===== src/rtl/cve2_wb_pkg.sv =====
// Shared types and helpers for the writeback arbiter and its load queue.
package cve2_wb_pkg;

  // Widest load data the entry struct can carry; narrower cores zero-extend.
  localparam int unsigned WbMaxDataWidth = 64;

  typedef struct packed {
    logic                      valid;
    logic [4:0]                rd;
    logic [WbMaxDataWidth-1:0] data;
    logic                      filled;
  } wb_entry_t;

  // Architectural register address width: 16 registers for RV32E, else 32.
  function automatic int unsigned reg_addr_width(bit rv32e);
    return rv32e ? 4 : 5;
  endfunction

endpackage


===== src/rtl/cve2_wb_arbiter_if.sv =====
// Bundle of execute, LSU, decode and register-file signals around the arbiter.
interface cve2_wb_arbiter_if #(
  parameter int unsigned DataWidth = 32
);
  logic                 ex_we_i;
  logic [4:0]           ex_waddr_i;
  logic [DataWidth-1:0] ex_wdata_i;
  logic                 lsu_issue_i;
  logic [4:0]           lsu_issue_rd_i;
  logic                 lsu_issue_ready_o;
  logic                 lsu_rvalid_i;
  logic [DataWidth-1:0] lsu_rdata_i;
  logic                 id_valid_i;
  logic [4:0]           id_raddr_a_i;
  logic [4:0]           id_raddr_b_i;
  logic [4:0]           id_waddr_i;
  logic                 id_stall_o;
  logic                 rf_we_o;
  logic [4:0]           rf_waddr_o;
  logic [DataWidth-1:0] rf_wdata_o;
  logic                 err_o;

  modport slave (
    input  ex_we_i, ex_waddr_i, ex_wdata_i,
    input  lsu_issue_i, lsu_issue_rd_i, lsu_rvalid_i, lsu_rdata_i,
    input  id_valid_i, id_raddr_a_i, id_raddr_b_i, id_waddr_i,
    output lsu_issue_ready_o, id_stall_o, rf_we_o, rf_waddr_o, rf_wdata_o, err_o
  );

  modport master (
    output ex_we_i, ex_waddr_i, ex_wdata_i,
    output lsu_issue_i, lsu_issue_rd_i, lsu_rvalid_i, lsu_rdata_i,
    output id_valid_i, id_raddr_a_i, id_raddr_b_i, id_waddr_i,
    input  lsu_issue_ready_o, id_stall_o, rf_we_o, rf_waddr_o, rf_wdata_o, err_o
  );
endinterface


===== src/rtl/cve2_wb_load_queue.sv =====
// Circular queue of outstanding loads: allocate on issue, fill in order on
// response, pop at head on drain. Also produces the pending-destination mask.
module cve2_wb_load_queue
  import cve2_wb_pkg::*;
#(
  parameter int unsigned DataWidth = 32,
  parameter int unsigned Depth     = 2,
  parameter int unsigned NumRegs   = 32
) (
  input  logic                 i_clk,
  input  logic                 i_rst,
  input  logic                 i_issue,
  input  logic [4:0]           i_issue_rd,
  output logic                 o_ready,
  input  logic                 i_rvalid,
  input  logic [DataWidth-1:0] i_rdata,
  input  logic                 i_pop,
  output logic                 o_head_ready,
  output logic [4:0]           o_head_rd,
  output logic [DataWidth-1:0] o_head_data,
  output logic [NumRegs-1:0]   o_pending,
  output logic                 o_resp_err
);

  localparam int unsigned PtrW = (Depth > 1) ? $clog2(Depth) : 1;
  localparam int unsigned CntW = $clog2(Depth + 1);

  wb_entry_t        r_q [Depth];
  logic [PtrW-1:0]  r_head, r_tail, r_fill;
  logic [CntW-1:0]  r_count, r_unfilled;
  logic             w_push, w_fill, w_pop;
  logic [NumRegs-1:0] w_pending;

  function automatic logic [PtrW-1:0] ptr_inc(input logic [PtrW-1:0] p);
    return (p == PtrW'(Depth - 1)) ? '0 : p + 1'b1;
  endfunction

  assign o_ready      = (r_count < CntW'(Depth));
  assign w_push       = i_issue & o_ready;
  assign w_fill       = i_rvalid & (r_unfilled != '0);
  assign o_resp_err   = i_rvalid & (r_unfilled == '0);
  assign o_head_ready = r_q[r_head].valid & r_q[r_head].filled;
  assign w_pop        = i_pop & o_head_ready;
  assign o_head_rd    = r_q[r_head].rd;
  assign o_head_data  = r_q[r_head].data[DataWidth-1:0];
  assign o_pending    = w_pending;

  // Entry storage and pointers; push/fill/pop always target distinct slots.
  always_ff @(posedge i_clk or posedge i_rst) begin
    if (i_rst) begin
      for (int unsigned i = 0; i < Depth; i++) r_q[i] <= '0;
      r_head     <= '0;
      r_tail     <= '0;
      r_fill     <= '0;
      r_count    <= '0;
      r_unfilled <= '0;
    end else begin
      if (w_push) begin
        r_q[r_tail].valid  <= 1'b1;
        r_q[r_tail].rd     <= i_issue_rd;
        r_q[r_tail].data   <= '0;
        r_q[r_tail].filled <= 1'b0;
        r_tail             <= ptr_inc(r_tail);
      end
      if (w_fill) begin
        r_q[r_fill].data   <= WbMaxDataWidth'(i_rdata);
        r_q[r_fill].filled <= 1'b1;
        r_fill             <= ptr_inc(r_fill);
      end
      if (w_pop) begin
        r_q[r_head].valid  <= 1'b0;
        r_q[r_head].filled <= 1'b0;
        r_head             <= ptr_inc(r_head);
      end
      r_count    <= r_count + CntW'(w_push) - CntW'(w_pop);
      r_unfilled <= r_unfilled + CntW'(w_push) - CntW'(w_fill);
    end
  end

  // Pending mask: any valid entry targeting r; x0 never pends.
  always_comb begin
    w_pending = '0;
    for (int unsigned r = 1; r < NumRegs; r++) begin
      for (int unsigned i = 0; i < Depth; i++) begin
        if (r_q[i].valid && (r_q[i].rd == 5'(r))) w_pending[r] = 1'b1;
      end
    end
  end

endmodule


===== src/rtl/cve2_wb_arbiter.sv =====
// Register-file write-port arbiter: execute results take priority, completed
// loads drain from the queue otherwise. Drives decode stall and a sticky
// error for unexpected load responses.
module cve2_wb_arbiter
  import cve2_wb_pkg::*;
#(
  parameter bit          RV32E          = 1'b0,
  parameter int unsigned DataWidth      = 32,
  parameter int unsigned LoadQueueDepth = 2
) (
  input logic              clk_i,
  input logic              rst_i,
  cve2_wb_arbiter_if.slave bus
);

  localparam int unsigned AddrW   = reg_addr_width(RV32E);
  localparam int unsigned NumRegs = 1 << AddrW;

  logic [4:0]           w_ex_addr, w_issue_rd, w_head_rd, w_waddr;
  logic [DataWidth-1:0] w_head_data, w_wdata;
  logic [NumRegs-1:0]   w_pending;
  logic                 w_head_ready, w_pop, w_we, w_resp_err;
  logic                 r_err;

  function automatic logic [4:0] trunc_addr(input logic [4:0] a);
    return 5'(a[AddrW-1:0]);
  endfunction

  assign w_ex_addr  = trunc_addr(bus.ex_waddr_i);
  assign w_issue_rd = trunc_addr(bus.lsu_issue_rd_i);

  cve2_wb_load_queue #(
    .DataWidth (DataWidth),
    .Depth     (LoadQueueDepth),
    .NumRegs   (NumRegs)
  ) u_queue (
    .i_clk        (clk_i),
    .i_rst        (rst_i),
    .i_issue      (bus.lsu_issue_i),
    .i_issue_rd   (w_issue_rd),
    .o_ready      (bus.lsu_issue_ready_o),
    .i_rvalid     (bus.lsu_rvalid_i),
    .i_rdata      (bus.lsu_rdata_i),
    .i_pop        (w_pop),
    .o_head_ready (w_head_ready),
    .o_head_rd    (w_head_rd),
    .o_head_data  (w_head_data),
    .o_pending    (w_pending),
    .o_resp_err   (w_resp_err)
  );

  // Write-port mux: execute wins, else drain a filled head; never write x0.
  always_comb begin
    w_we    = 1'b0;
    w_waddr = '0;
    w_wdata = '0;
    w_pop   = 1'b0;
    if (bus.ex_we_i) begin
      w_we    = (w_ex_addr != '0);
      w_waddr = w_ex_addr;
      w_wdata = bus.ex_wdata_i;
    end else if (w_head_ready) begin
      w_we    = (w_head_rd != '0);
      w_waddr = w_head_rd;
      w_wdata = w_head_data;
      w_pop   = 1'b1;
    end
  end

  assign bus.rf_we_o    = w_we;
  assign bus.rf_waddr_o = w_waddr;
  assign bus.rf_wdata_o = w_wdata;

  assign bus.id_stall_o = bus.id_valid_i &
                          (w_pending[bus.id_raddr_a_i[AddrW-1:0]] |
                           w_pending[bus.id_raddr_b_i[AddrW-1:0]] |
                           w_pending[bus.id_waddr_i[AddrW-1:0]]);

  // Sticky flag for a load response arriving with nothing outstanding.
  always_ff @(posedge clk_i or posedge rst_i) begin
    if (rst_i) r_err <= 1'b0;
    else       r_err <= r_err | w_resp_err;
  end

  assign bus.err_o = r_err;

endmodule


===== src/flat_wrapper.sv =====
// flat-port wrapper written by rule: the top's interface ports become plain ports
module cve2_wb_arbiter_flat import cve2_wb_pkg::*;
#(
  parameter bit          RV32E          = 1'b0,
  parameter int unsigned DataWidth      = 32,
  parameter int unsigned LoadQueueDepth = 2
)
  (clk_i, rst_i, bus_ex_we_i, bus_ex_waddr_i, bus_ex_wdata_i, bus_lsu_issue_i, bus_lsu_issue_rd_i, bus_lsu_rvalid_i, bus_lsu_rdata_i, bus_id_valid_i, bus_id_raddr_a_i, bus_id_raddr_b_i, bus_id_waddr_i, bus_lsu_issue_ready_o, bus_id_stall_o, bus_rf_we_o, bus_rf_waddr_o, bus_rf_wdata_o, bus_err_o);
  cve2_wb_arbiter_if #(.DataWidth(DataWidth)) bus_i ();
  input logic clk_i;
  input logic rst_i;
  input wire logic [$bits(bus_i.ex_we_i)-1:0] bus_ex_we_i;
  input wire logic [$bits(bus_i.ex_waddr_i)-1:0] bus_ex_waddr_i;
  input wire logic [$bits(bus_i.ex_wdata_i)-1:0] bus_ex_wdata_i;
  input wire logic [$bits(bus_i.lsu_issue_i)-1:0] bus_lsu_issue_i;
  input wire logic [$bits(bus_i.lsu_issue_rd_i)-1:0] bus_lsu_issue_rd_i;
  input wire logic [$bits(bus_i.lsu_rvalid_i)-1:0] bus_lsu_rvalid_i;
  input wire logic [$bits(bus_i.lsu_rdata_i)-1:0] bus_lsu_rdata_i;
  input wire logic [$bits(bus_i.id_valid_i)-1:0] bus_id_valid_i;
  input wire logic [$bits(bus_i.id_raddr_a_i)-1:0] bus_id_raddr_a_i;
  input wire logic [$bits(bus_i.id_raddr_b_i)-1:0] bus_id_raddr_b_i;
  input wire logic [$bits(bus_i.id_waddr_i)-1:0] bus_id_waddr_i;
  output wire logic [$bits(bus_i.lsu_issue_ready_o)-1:0] bus_lsu_issue_ready_o;
  output wire logic [$bits(bus_i.id_stall_o)-1:0] bus_id_stall_o;
  output wire logic [$bits(bus_i.rf_we_o)-1:0] bus_rf_we_o;
  output wire logic [$bits(bus_i.rf_waddr_o)-1:0] bus_rf_waddr_o;
  output wire logic [$bits(bus_i.rf_wdata_o)-1:0] bus_rf_wdata_o;
  output wire logic [$bits(bus_i.err_o)-1:0] bus_err_o;
  assign bus_i.ex_we_i = bus_ex_we_i;
  assign bus_i.ex_waddr_i = bus_ex_waddr_i;
  assign bus_i.ex_wdata_i = bus_ex_wdata_i;
  assign bus_i.lsu_issue_i = bus_lsu_issue_i;
  assign bus_i.lsu_issue_rd_i = bus_lsu_issue_rd_i;
  assign bus_i.lsu_rvalid_i = bus_lsu_rvalid_i;
  assign bus_i.lsu_rdata_i = bus_lsu_rdata_i;
  assign bus_i.id_valid_i = bus_id_valid_i;
  assign bus_i.id_raddr_a_i = bus_id_raddr_a_i;
  assign bus_i.id_raddr_b_i = bus_id_raddr_b_i;
  assign bus_i.id_waddr_i = bus_id_waddr_i;
  assign bus_lsu_issue_ready_o = bus_i.lsu_issue_ready_o;
  assign bus_id_stall_o = bus_i.id_stall_o;
  assign bus_rf_we_o = bus_i.rf_we_o;
  assign bus_rf_waddr_o = bus_i.rf_waddr_o;
  assign bus_rf_wdata_o = bus_i.rf_wdata_o;
  assign bus_err_o = bus_i.err_o;
  cve2_wb_arbiter #(.RV32E(RV32E), .DataWidth(DataWidth), .LoadQueueDepth(LoadQueueDepth)) u_core (.clk_i(clk_i), .rst_i(rst_i), .bus(bus_i));
endmodule

===== config.mk =====
export PLATFORM = ihp-sg13g2
export DESIGN_NAME = cve2_wb_arbiter_flat
export DESIGN_NICKNAME = d
export VERILOG_FILES = /design/src/rtl/cve2_wb_pkg.sv /design/src/rtl/cve2_wb_arbiter_if.sv /design/src/rtl/cve2_wb_load_queue.sv /design/src/rtl/cve2_wb_arbiter.sv /design/src/flat_wrapper.sv
export SDC_FILE = /design/constraint.sdc
export NUM_CORES = 1
export LEC_CHECK = 0
export BUFFER_PORTS_ARGS = -buffer_cell sg13g2_buf_1
export CORE_ASPECT_RATIO = 0.8
export CORE_UTILIZATION = 45
export DETAILED_ROUTE_END_ITERATION = 7
export HOLD_SLACK_MARGIN = 0.1
export PLACE_DENSITY = 0.68
export SLEW_MARGIN = 0
export SYNTH_ARGS = -nofsm -noshare
export SYNTH_HDL_FRONTEND = slang
export SYNTH_SLANG_ARGS = --single-unit

===== constraint.sdc =====
create_clock -name clk_i -period 4.25 [get_ports clk_i]
set_input_delay 0.2125 -clock clk_i [delete_from_list [all_inputs] [get_ports clk_i]]
set_output_delay 0.2125 -clock clk_i [all_outputs]
set_load 0.005 [all_outputs]

==> impl_metrics.env, run 1 <==
export IMPL_outcome="finished with violations"
export IMPL_violations="fanout limit"
export IMPL_viasPerCell=6.39
export IMPL_port_buffers=135
export IMPL_worstMarginPinSlew_ns=0.743
export IMPL_end_kind="output pin"
export IMPL_cts_root_buf="buf_8"
export IMPL_wl_metal2_mm=12.7
export IMPL_die_area_um2=34400
export IMPL_grt_antenna_before_repair=0
export IMPL_syn_inst=688
export IMPL_grt_usage=0.0977
export IMPL_core_area_um2=22200
export IMPL_ant_nets=0
export IMPL_crit_path_start_kind="flip-flop"
export IMPL_synth_avg_cell_area_um2=14.8
export IMPL_drt_first_pass_iters=4
export IMPL_dpl_cell_area_um2=11100
export IMPL_clk_latency_ns=0.30
export IMPL_drive_above_1_share=0.0248
export IMPL_rows=35
export IMPL_fin_cells=886
export IMPL_seq_area_frac_synth=0.415
export IMPL_cpMaxStageDelayCell="nor3_1"
export IMPL_crit_arrival_ns=2.05
export IMPL_tap_cells=0
export IMPL_crit_required_ns=4.04
export IMPL_setup_violations=0
export IMPL_peakVddDrop_v=0.00554
export IMPL_start_util=0.459
export IMPL_fin_hold_ws_ns=0.110
export IMPL_p_leak_nw=683
export IMPL_h_tree_depth=4
export IMPL_cts_tree="done"
export IMPL_tns_ns=0
export IMPL_maxCapViolations=0
export IMPL_diodes=0
export IMPL_synth_compound_area_frac=0.156
export IMPL_hold_path_class="in2reg"
export IMPL_final_area_um2=12400
export IMPL_cts_buffer_depth=2
export IMPL_die_h_um=169
export IMPL_slew_limit_headroom=0.704
export IMPL_syn_nets=783
export IMPL_grt_max_degree=17
export IMPL_vias=5659
export IMPL_route_metal3_wl_mm=10.7
export IMPL_cpPeakStageDelay_ns=0.26
export IMPL_ys_flop_type="dfrbpq_1"
export IMPL_syn_cell_area_um2=10200
export IMPL_finClkSkew_ns=0.00838
export IMPL_grt_ovfl_total=0
export IMPL_critPathMaxFanout=8
export IMPL_setup_slack_ns=1.99
export IMPL_synthMuxAreaShare=0.112
export IMPL_yosys_area_share_simple=0.250
export IMPL_hpwl_mm=19.8
export IMPL_place_inst=831
export IMPL_yosys_area_top_type_share=0.415
export IMPL_yosysMostFrequentCell="nand2_1"
export IMPL_gp_congestion=0.541
export IMPL_drtIter0Drc=364
export IMPL_ys_top_cells_by_area="dfrbpq_1 (41%), nand2_1 (15%), o21ai_1 (6.6%), a22oi_1 (6.3%), mux2_1 (5.7%)"
export IMPL_yosysTopAreaCell="dfrbpq_1"
export IMPL_nets=973
export IMPL_area_growth_pct=21.8
export IMPL_cts_resized=0
export IMPL_grt_pass1_vias=5851
export IMPL_synth_comb_area_leader="simple AND/OR/NAND/NOR gates"
export IMPL_grt_pass1_wl_mm=39.2
export IMPL_slew_violations=0
export IMPL_synth_common_cells="nand2_1 (206), dfrbpq_1 (86), o21ai_1 (74), a22oi_1 (59), buf_1 (50)"
export IMPL_path_cells="buf_1 > nand2_1 > nor3_1 > a22oi_1 > mux4_1 > mux2_1 > mux2_1 > a221oi_1 > or3_1 > buf_1"
export IMPL_dr_wl_metal4_mm=1.08
export IMPL_wire_per_inst_um=27.6
export IMPL_fin_crit_sh=0.531
export IMPL_max_freq_ghz=0.443
export IMPL_ys_types=33
export IMPL_pre_cts_slack_ns=2.35
export IMPL_finalHoldViolCount=0
export IMPL_powerDensity_nw_per_um2=267
export IMPL_synthXorXnorAreaFrac=0.00714
export IMPL_io_pins=136
export IMPL_fp_dieW_um=203
export IMPL_rsz0062_at_grt="false"
export IMPL_crit_type="reg2out"
export IMPL_crit_family="multiplexers"
export IMPL_rrSetupSlack_ns=2.44
export IMPL_drcViolationCount=0
export IMPL_drt_wl_total_mm=24.5
export IMPL_ys_ff_latch=86
export IMPL_top_layer="Metal5"
export IMPL_fin_crit_ns=2.26
export IMPL_path_clk_slew_ns=0.03
export IMPL_path_buf_inv=2
export IMPL_numCtsBuffers=17
export IMPL_ys_warn_count=1
export IMPL_drv_fanout=1
export IMPL_cts_sinks=86
## final timing paths
path | start | endpoint | depth (start not counted)
max | u_core.u_queue.r_q[140] | bus_id_stall_o | 10
min in group asynchronous | rst_i | u_core.u_queue.r_q[8] | 2
min reg2reg | u_core.u_queue.r_tail | u_core.u_queue.r_tail | 1
min | bus_lsu_rdata_i[13] | u_core.u_queue.r_q[14] | 3
max in group asynchronous | rst_i | u_core.u_queue.r_q[96] | 7
max reg2reg | u_core.u_queue.r_unfilled[1] | u_core.u_queue.r_q[93] | 9
## cells in the final DEF (no fill, tap or decap), types with 16 or more instances in the layout
| cell type | synthesis | final |
|---|---|---|
| a22oi_1 | 59 | 59 |
| o21ai_1 | 74 | 74 |
| dlygate4sd3_1 | 0 | 28 |
| nor2b_1 | 17 | 17 |
| buf_1 | 50 | 205 |
| nand2_1 | 206 | 206 |
| dfrbpq_1 | 86 | 86 |
| inv_1 | 14 | 24 |
| mux2_1 | 32 | 32 |
| buf_16 | 0 | 16 |
| nand3_1 | 22 | 22 |
| nor2_1 | 18 | 18 |
## state kept, by name, indices dropped and copies added (netlist names)
signal,flops
u_core.bus.err_o,1
u_core.u_queue.r_count,2
u_core.u_queue.r_fill,1
u_core.u_queue.r_head,1
u_core.u_queue.r_q,78
u_core.u_queue.r_tail,1
u_core.u_queue.r_unfilled,2
## cell families after synthesis
logic type,count (synthesis)
compound gates,157
buf+inv,77
simple gates,316
flops,86
xor+xnor,5
mux,47
## through the flow
step,power [mW],util
2_1_floorplan,2.27,-
3_5_place_dp,2.47,0.502
6_report,3.31,0.559
4_1_cts,3.31,0.559
3_3_place_gp,2.42,0.502
5_1_grt,3.47,0.559
## per-layer routing
layer	GRT usage	vias up
Metal5	0	-
Metal1	-	2861
Metal3	0.150	176
Metal4	0.00490	2
Metal2	0.249	2620
## worst min-delay path: stages
cell     delay [ns]
buf_1          0.07
nand2_1        0.04
o21ai_1        0.04
## repair_timing
item                      in CTS  in global routing
hold buffers                  28                  0
hold endpoints to repair      50                  0
setup buffers                  0                  0
## power by group
group | total [mW] | internal (mW) | switching (mW)
clock network | 0.828 | 0.570 | 0.258
registers | 1.72 | 1.57 | 0.142
logic | 0.766 | 0.337 | 0.429
total | 3.31 | 2.48 | 0.829
## area by class of cell
type,instances,area [um2]
Fill cell,1218,9780
Multi-Input combinational cell,525,5330
Sequential cell,86,4210
Timing Repair Buffer,233,1950
Clock buffer,17,749
Inverter,15,87.1
Clock inverter,10,54.4
No activity file was read; power rests on OpenSTA's default activity.
==> run 2: changes to the inputs <==
Clock period 4.25 ns to 2.1 ns, I/O delays scaled along.
==> run 2 against run 1 <==
Compared with the run above:
- the flow still finishes with violations (fanout limit)
- utilization rose by 1.9 points
- sequential share of layout area decreased by 1.1 points
- count of clock-buffer cells in the layout unchanged
- via count grew 2.9%
- clock skew rose by 0.0052 ns
- critical path type unchanged
- largest power group unchanged
==> impl_metrics.env, run 2 (synthesis gave the netlist of run 1 again) <==
export IMPL_io_pins=136
export IMPL_reg_largest_list="u_core.u_queue.r_q x78, u_core.u_queue.r_count x2, u_core.u_queue.r_unfilled x2"
export IMPL_vias=5822
export IMPL_largest_reg_flops=78
export IMPL_core_area_um2=22200
export IMPL_hold_path_class="in2async"
export IMPL_viasPerCell=6.33
export IMPL_area_growth_pct=26.1
export IMPL_cpPeakStageDelay_ns=0.23
export IMPL_p_leak_nw=659
export IMPL_maxCapViolations=0
export IMPL_hpwl_mm=19.5
export IMPL_violations="fanout limit"
export IMPL_pwr_share_seq=0.513
export IMPL_swShare=0.252
export IMPL_grt_max_degree=17
export IMPL_drt_first_pass_iters=5
export IMPL_p_comb_frac=0.240
export IMPL_setup_violations=0
export IMPL_slew_limit_headroom=0.781
export IMPL_die_h_um=169
export IMPL_multi_input_area_um2=5380
export IMPL_timing_rr_end="u_core.u_queue.r_head"
export IMPL_final_common_cell="buf_1"
export IMPL_fin_util=0.578
export IMPL_outcome="finished with violations"
export IMPL_max_freq_ghz=0.499
export IMPL_fillCellCount=1216
export IMPL_drtIter0Drc=320
export IMPL_grt_ovfl_total=0
export IMPL_crit_type="reg2out"
export IMPL_drv_fanout=1
export IMPL_powerDensity_nw_per_um2=532
export IMPL_grt_usage=0.0954
export IMPL_diodes=0
export IMPL_tns_ns=0
export IMPL_power_internal_mw=5.10
export IMPL_fin_crit_ns=2.00
export IMPL_slew_violations=0
export IMPL_nets=1007
export IMPL_drive_above_1_share=0.0500
export IMPL_mostFrequentLayoutCells="buf_1 (217), nand2_1 (206), dfrbpq_1 (85)"
export IMPL_rows=35
export IMPL_pre_cts_slack_ns=0.342
export IMPL_fin_crit_sh=0.955
export IMPL_grt_pass1_wl_mm=38.2
export IMPL_switching_power_mw=1.72
export IMPL_tap_cells=0
export IMPL_path_cells="buf_8 > nor2b_1 > and2_1 > a22oi_1 > mux2_1 > mux4_1 > a221oi_1 > and3_1 > or3_1 > buf_1"
export IMPL_gp_congestion=0.540
export IMPL_p_clk_frac=0.247
export IMPL_clk_latency_ns=0.30
export IMPL_h_tree_depth=4
export IMPL_numCtsBuffers=17
export IMPL_wire_per_inst_um=26.8
export IMPL_fp_dieW_um=203
export IMPL_cts_sinks=86
export IMPL_drcViolationCount=0
export IMPL_regArea_um2=4210
export IMPL_worstMarginPinSlew_ns=0.550
export IMPL_grt_pass1_vias=5837
export IMPL_crit_arrival_ns=1.90
export IMPL_cts_tree="done"
export IMPL_end_kind="output pin"
export IMPL_start_util=0.459
export IMPL_regMostFlops="u_core.u_queue.r_q"
export IMPL_finalHoldViolCount=0
export IMPL_critPathMaxFanout=6
export IMPL_r2r_cells=5
export IMPL_path_clk_slew_ns=0.03
export IMPL_cpMaxStageDelayCell="dfrbpq_1"
export IMPL_crit_required_ns=2.00
export IMPL_rrSetupSlack_ns=0.60
export IMPL_port_buffers=135
export IMPL_die_area_um2=34400
export IMPL_fin_hold_ws_ns=0.149
export IMPL_ant_nets=0
export IMPL_peakVddDrop_v=0.00691
export IMPL_setup_slack_ns=0.0952
export IMPL_cts_buffer_depth=2
export IMPL_cts_root_buf="buf_8"
export IMPL_finClkSkew_ns=0.0136
export IMPL_r2r_start="u_core.u_queue.r_head"
export IMPL_drt_wl_total_mm=24.6
export IMPL_grt_antenna_before_repair=0
export IMPL_crit_path_start_kind="flip-flop"
run 2: changes by cell type in the layout (fill, tap and decap cells not counted), sizes merged:
cell         previous run  this run
buf                   222       246
dlygate4sd3            28        38
run 2: worst max-delay path by stage:
stage	from	endpoint	slack [ns]	cells after the start
6_report	u_core.u_queue.r_q[138]	bus_id_stall_o	0.1	10
5_1_grt	u_core.u_queue.r_q[138]	bus_id_stall_o	-0.02	10
4_1_cts	u_core.u_queue.r_q[140]	bus_id_stall_o	0.007	10
3_5_place_dp	u_core.u_queue.r_q[140]	bus_id_stall_o	0.34	10
3_3_place_gp	u_core.u_queue.r_q[140]	bus_id_stall_o	0.40	10
2_1_floorplan	rst_i	u_core.bus.err_o	0.30	1
run 2: through the flow:
| step | cells | instance area (um2) | power, mW |
|---|---|---|---|
| final | 920 | 12800 | 6.82 |
| after detailed placement | 842 | 11200 | 5.00 |
| after floorplan | 688 | 10200 | 4.59 |
| after global routing | 920 | 12800 | 7.14 |
| after global placement | 840 | 11200 | 4.92 |
| after CTS | 907 | 12600 | 6.73 |
run 2: cell type report:
type	instances	area share
Clock inverter	10	0.00425
Sequential cell	86	0.329
Timing Repair Buffer	267	0.182
Inverter	15	0.00680
Clock buffer	17	0.0585
Multi-Input combinational cell	525	0.420
run 2: worst max-delay path: cells and delay by family (launching register included):
kind	cells	cell delay [ns]
buffers and inverters	2	0.18
AND/OR/NAND/NOR	4	0.53
AO/OA/AOI/OAI	2	0.29
multiplexers	2	0.37
flip-flops	1	0.23
run 2: power groups by stage:
stage               combinational, mW  sequential (mW)  clock, mW
floorplan                        1.21             3.38          0
global placement                 1.44             3.48          0
detailed placement               1.50             3.50          0
CTS                              1.55             3.48       1.70
global route                     1.81             3.56       1.77
finish                           1.63             3.50       1.68
run 2: repair_timing:
action                                 4_1_cts  5_1_grt
endpoints found under the hold margin       75        0
gates resized for setup                      0       17
setup endpoints to repair                    0        1
hold buffers                                38        0
setup buffers                                0       13
run 2: per-layer routing:
layer,vias up,GRT usage,routed length [um]
Metal5,-,0,41
Metal3,204,0.147,10800
Metal2,2693,0.245,12700
Metal4,4,0.00199,1110
Metal1,2921,-,-
==> run 3: changes to the inputs <==
Settings changed: CORE_UTILIZATION 45 to 25, PLACE_DENSITY 0.68 to not set.
==> run 3 against run 2 <==
Compared with the run above:
- largest cell class unchanged
- largest power group unchanged
- fmax rose by 0.27%
- critical path depth unchanged
- the flow still finishes with violations (fanout limit)
- critical endpoint unchanged
- worst hold slack gained 0.0078 ns
- highest routed layer is now Metal4
==> impl_metrics.env, run 3 (synthesis gave the netlist of run 1 again) <==
export IMPL_outcome="finished with violations"
export IMPL_violations="fanout limit"
export IMPL_crit_required_ns=2.00
export IMPL_setup_violations=0
export IMPL_fin_crit_ns=2.00
export IMPL_peakVddDrop_v=0.00588
export IMPL_fin_util=0.319
export IMPL_drt_first_pass_iters=4
export IMPL_cpPeakStageDelay_ns=0.25
export IMPL_viasPerCell=6.24
export IMPL_reg_largest_list="u_core.u_queue.r_q x78, u_core.u_queue.r_count x2, u_core.u_queue.r_unfilled x2"
export IMPL_grt_antenna_before_repair=0
export IMPL_gp_congestion=0.504
export IMPL_die_h_um=215
export IMPL_path_cells="nor2b_2 > nand3_1 > buf_4 > o21ai_1 > mux2_1 > mux4_1 > a221oi_1 > nor4_1 > or3_1 > buf_1"
export IMPL_h_tree_depth=4
export IMPL_maxCapViolations=0
export IMPL_finClkSkew_ns=0.00337
export IMPL_wire_per_inst_um=28.5
export IMPL_ant_nets=0
export IMPL_clk_latency_ns=0.30
export IMPL_port_buffers=135
export IMPL_crit_arrival_ns=1.89
export IMPL_max_freq_ghz=0.500
export IMPL_slew_violations=0
export IMPL_r2r_cells=6
export IMPL_io_pins=136
export IMPL_numCtsBuffers=17
export IMPL_core_area_um2=40000
export IMPL_end_kind="output pin"
export IMPL_rows=47
export IMPL_drt_wl_total_mm=25.9
export IMPL_hold_path_class="in2async"
export IMPL_grt_pass1_vias=5783
export IMPL_drtIter0Drc=298
export IMPL_crit_type="reg2out"
export IMPL_hpwl_mm=20.5
export IMPL_path_clk_slew_ns=0.03
export IMPL_route_metal3_wl_mm=11.6
export IMPL_crit_path_start_kind="flip-flop"
export IMPL_powerDensity_nw_per_um2=535
export IMPL_die_area_um2=56100
export IMPL_drive_above_1_share=0.0483
export IMPL_cts_tree="done"
export IMPL_drv_fanout=1
export IMPL_r2r_start="u_core.u_queue.r_count[1]"
export IMPL_mostFrequentLayoutCells="buf_1 (208), nand2_1 (206), dfrbpq_1 (86)"
export IMPL_diodes=0
export IMPL_finalHoldViolCount=0
export IMPL_worstMarginPinSlew_ns=0.432
export IMPL_wl_metal2_mm=13.6
export IMPL_cts_buffer_depth=2
export IMPL_fp_dieW_um=260
export IMPL_startpoint="u_core.u_queue.r_q[141]"
export IMPL_area_growth_pct=25.5
export IMPL_fillCellCount=2681
export IMPL_cts_sinks=86
export IMPL_grt_ovfl_total=0
export IMPL_nets=998
export IMPL_rrSetupSlack_ns=0.64
export IMPL_p_leak_nw=1760
export IMPL_start_util=0.254
export IMPL_vias=5685
export IMPL_critPathMaxFanout=7
export IMPL_regMostFlops="u_core.u_queue.r_q"
export IMPL_largest_reg_flops=78
export IMPL_grt_pass1_wl_mm=39.0
export IMPL_dr_wl_metal4_um=760
export IMPL_cts_root_buf="buf_8"
export IMPL_grt_usage=0.0600
export IMPL_fin_crit_sh=0.952
export IMPL_slew_limit_headroom=0.828
export IMPL_drcViolationCount=0
export IMPL_final_common_cell="buf_1"
export IMPL_cpMaxStageDelayCell="dfrbpq_1"
export IMPL_tap_cells=0
export IMPL_timing_rr_end="u_core.u_queue.r_q[98]"
export IMPL_power_mw=6.82
export IMPL_grt_max_degree=17
-- run 3: cell types whose count changed in the layout (fill, tap and decap cells not counted), sizes merged --
cell         change
buf             -10
dlygate4sd3      +1
-- run 3: worst max path at each step --
stage	end	depth (start not counted)
2_1_floorplan	u_core.bus.err_o	1
3_3_place_gp	bus_rf_wdata_o[24]	6
3_5_place_dp	bus_rf_wdata_o[24]	6
4_1_cts	bus_rf_wdata_o[24]	6
5_1_grt	bus_id_stall_o	10
6_report	bus_id_stall_o	10
-- run 3: area by class of cell --
type                       count  area [um2]  area share
inverter                      15        87.1     0.00683
multi-input combinational    525        5380       0.422
clock inverter                10        54.4     0.00427
sequential                    86        4210       0.330
clock buffer                  17         749      0.0587
timing repair buffer         258        2270       0.178
-- run 3: through the flow --
stage	setup slack (ns)	setup TNS, ns	area (um2)	instances	hold slack [ns]
after floorplan	0.299	0	10200	688	0.201
after global placement	0.328	0	11200	839	0.275
after detailed placement	0.344	0	11200	839	0.274
after CTS	0.00509	0	12600	905	0.158
after global routing	-0.0183	-0.0183	12800	911	0.180
final	0.101	0	12800	911	0.157
-- run 3: power by group --
part	switching (mW)	total (mW)	internal (mW)
sequential	0.309	3.50	3.19
combinational	0.876	1.62	0.743
clock	0.547	1.70	1.15
-- run 3: worst max-delay path, delay by kind of cell, from the launching register on --
| kind | cells | cell delay [ns] |
|---|---|---|
| buffers and inverters | 2 | 0.19 |
| multiplexers | 2 | 0.31 |
| AO/OA/AOI/OAI | 2 | 0.25 |
| flip-flops | 1 | 0.25 |
| AND/OR/NAND/NOR | 4 | 0.61 |
-- run 3: per-layer routing --
metal   global-route usage  part of all wire  vias up
Metal4            0.000795             0.029        0
Metal5                   0                 0        -
Metal1                   -                 -     2907
Metal3              0.0993              0.45      116
Metal2               0.145              0.52     2662
-- run 3: repair_timing --
action / CTS / global route
endpoints found under the hold margin: 76 / 0
setup buffers: 0 / 6
hold buffers: 39 / 0
resized for setup: 0 / 15
setup endpoints to repair: 0 / 31
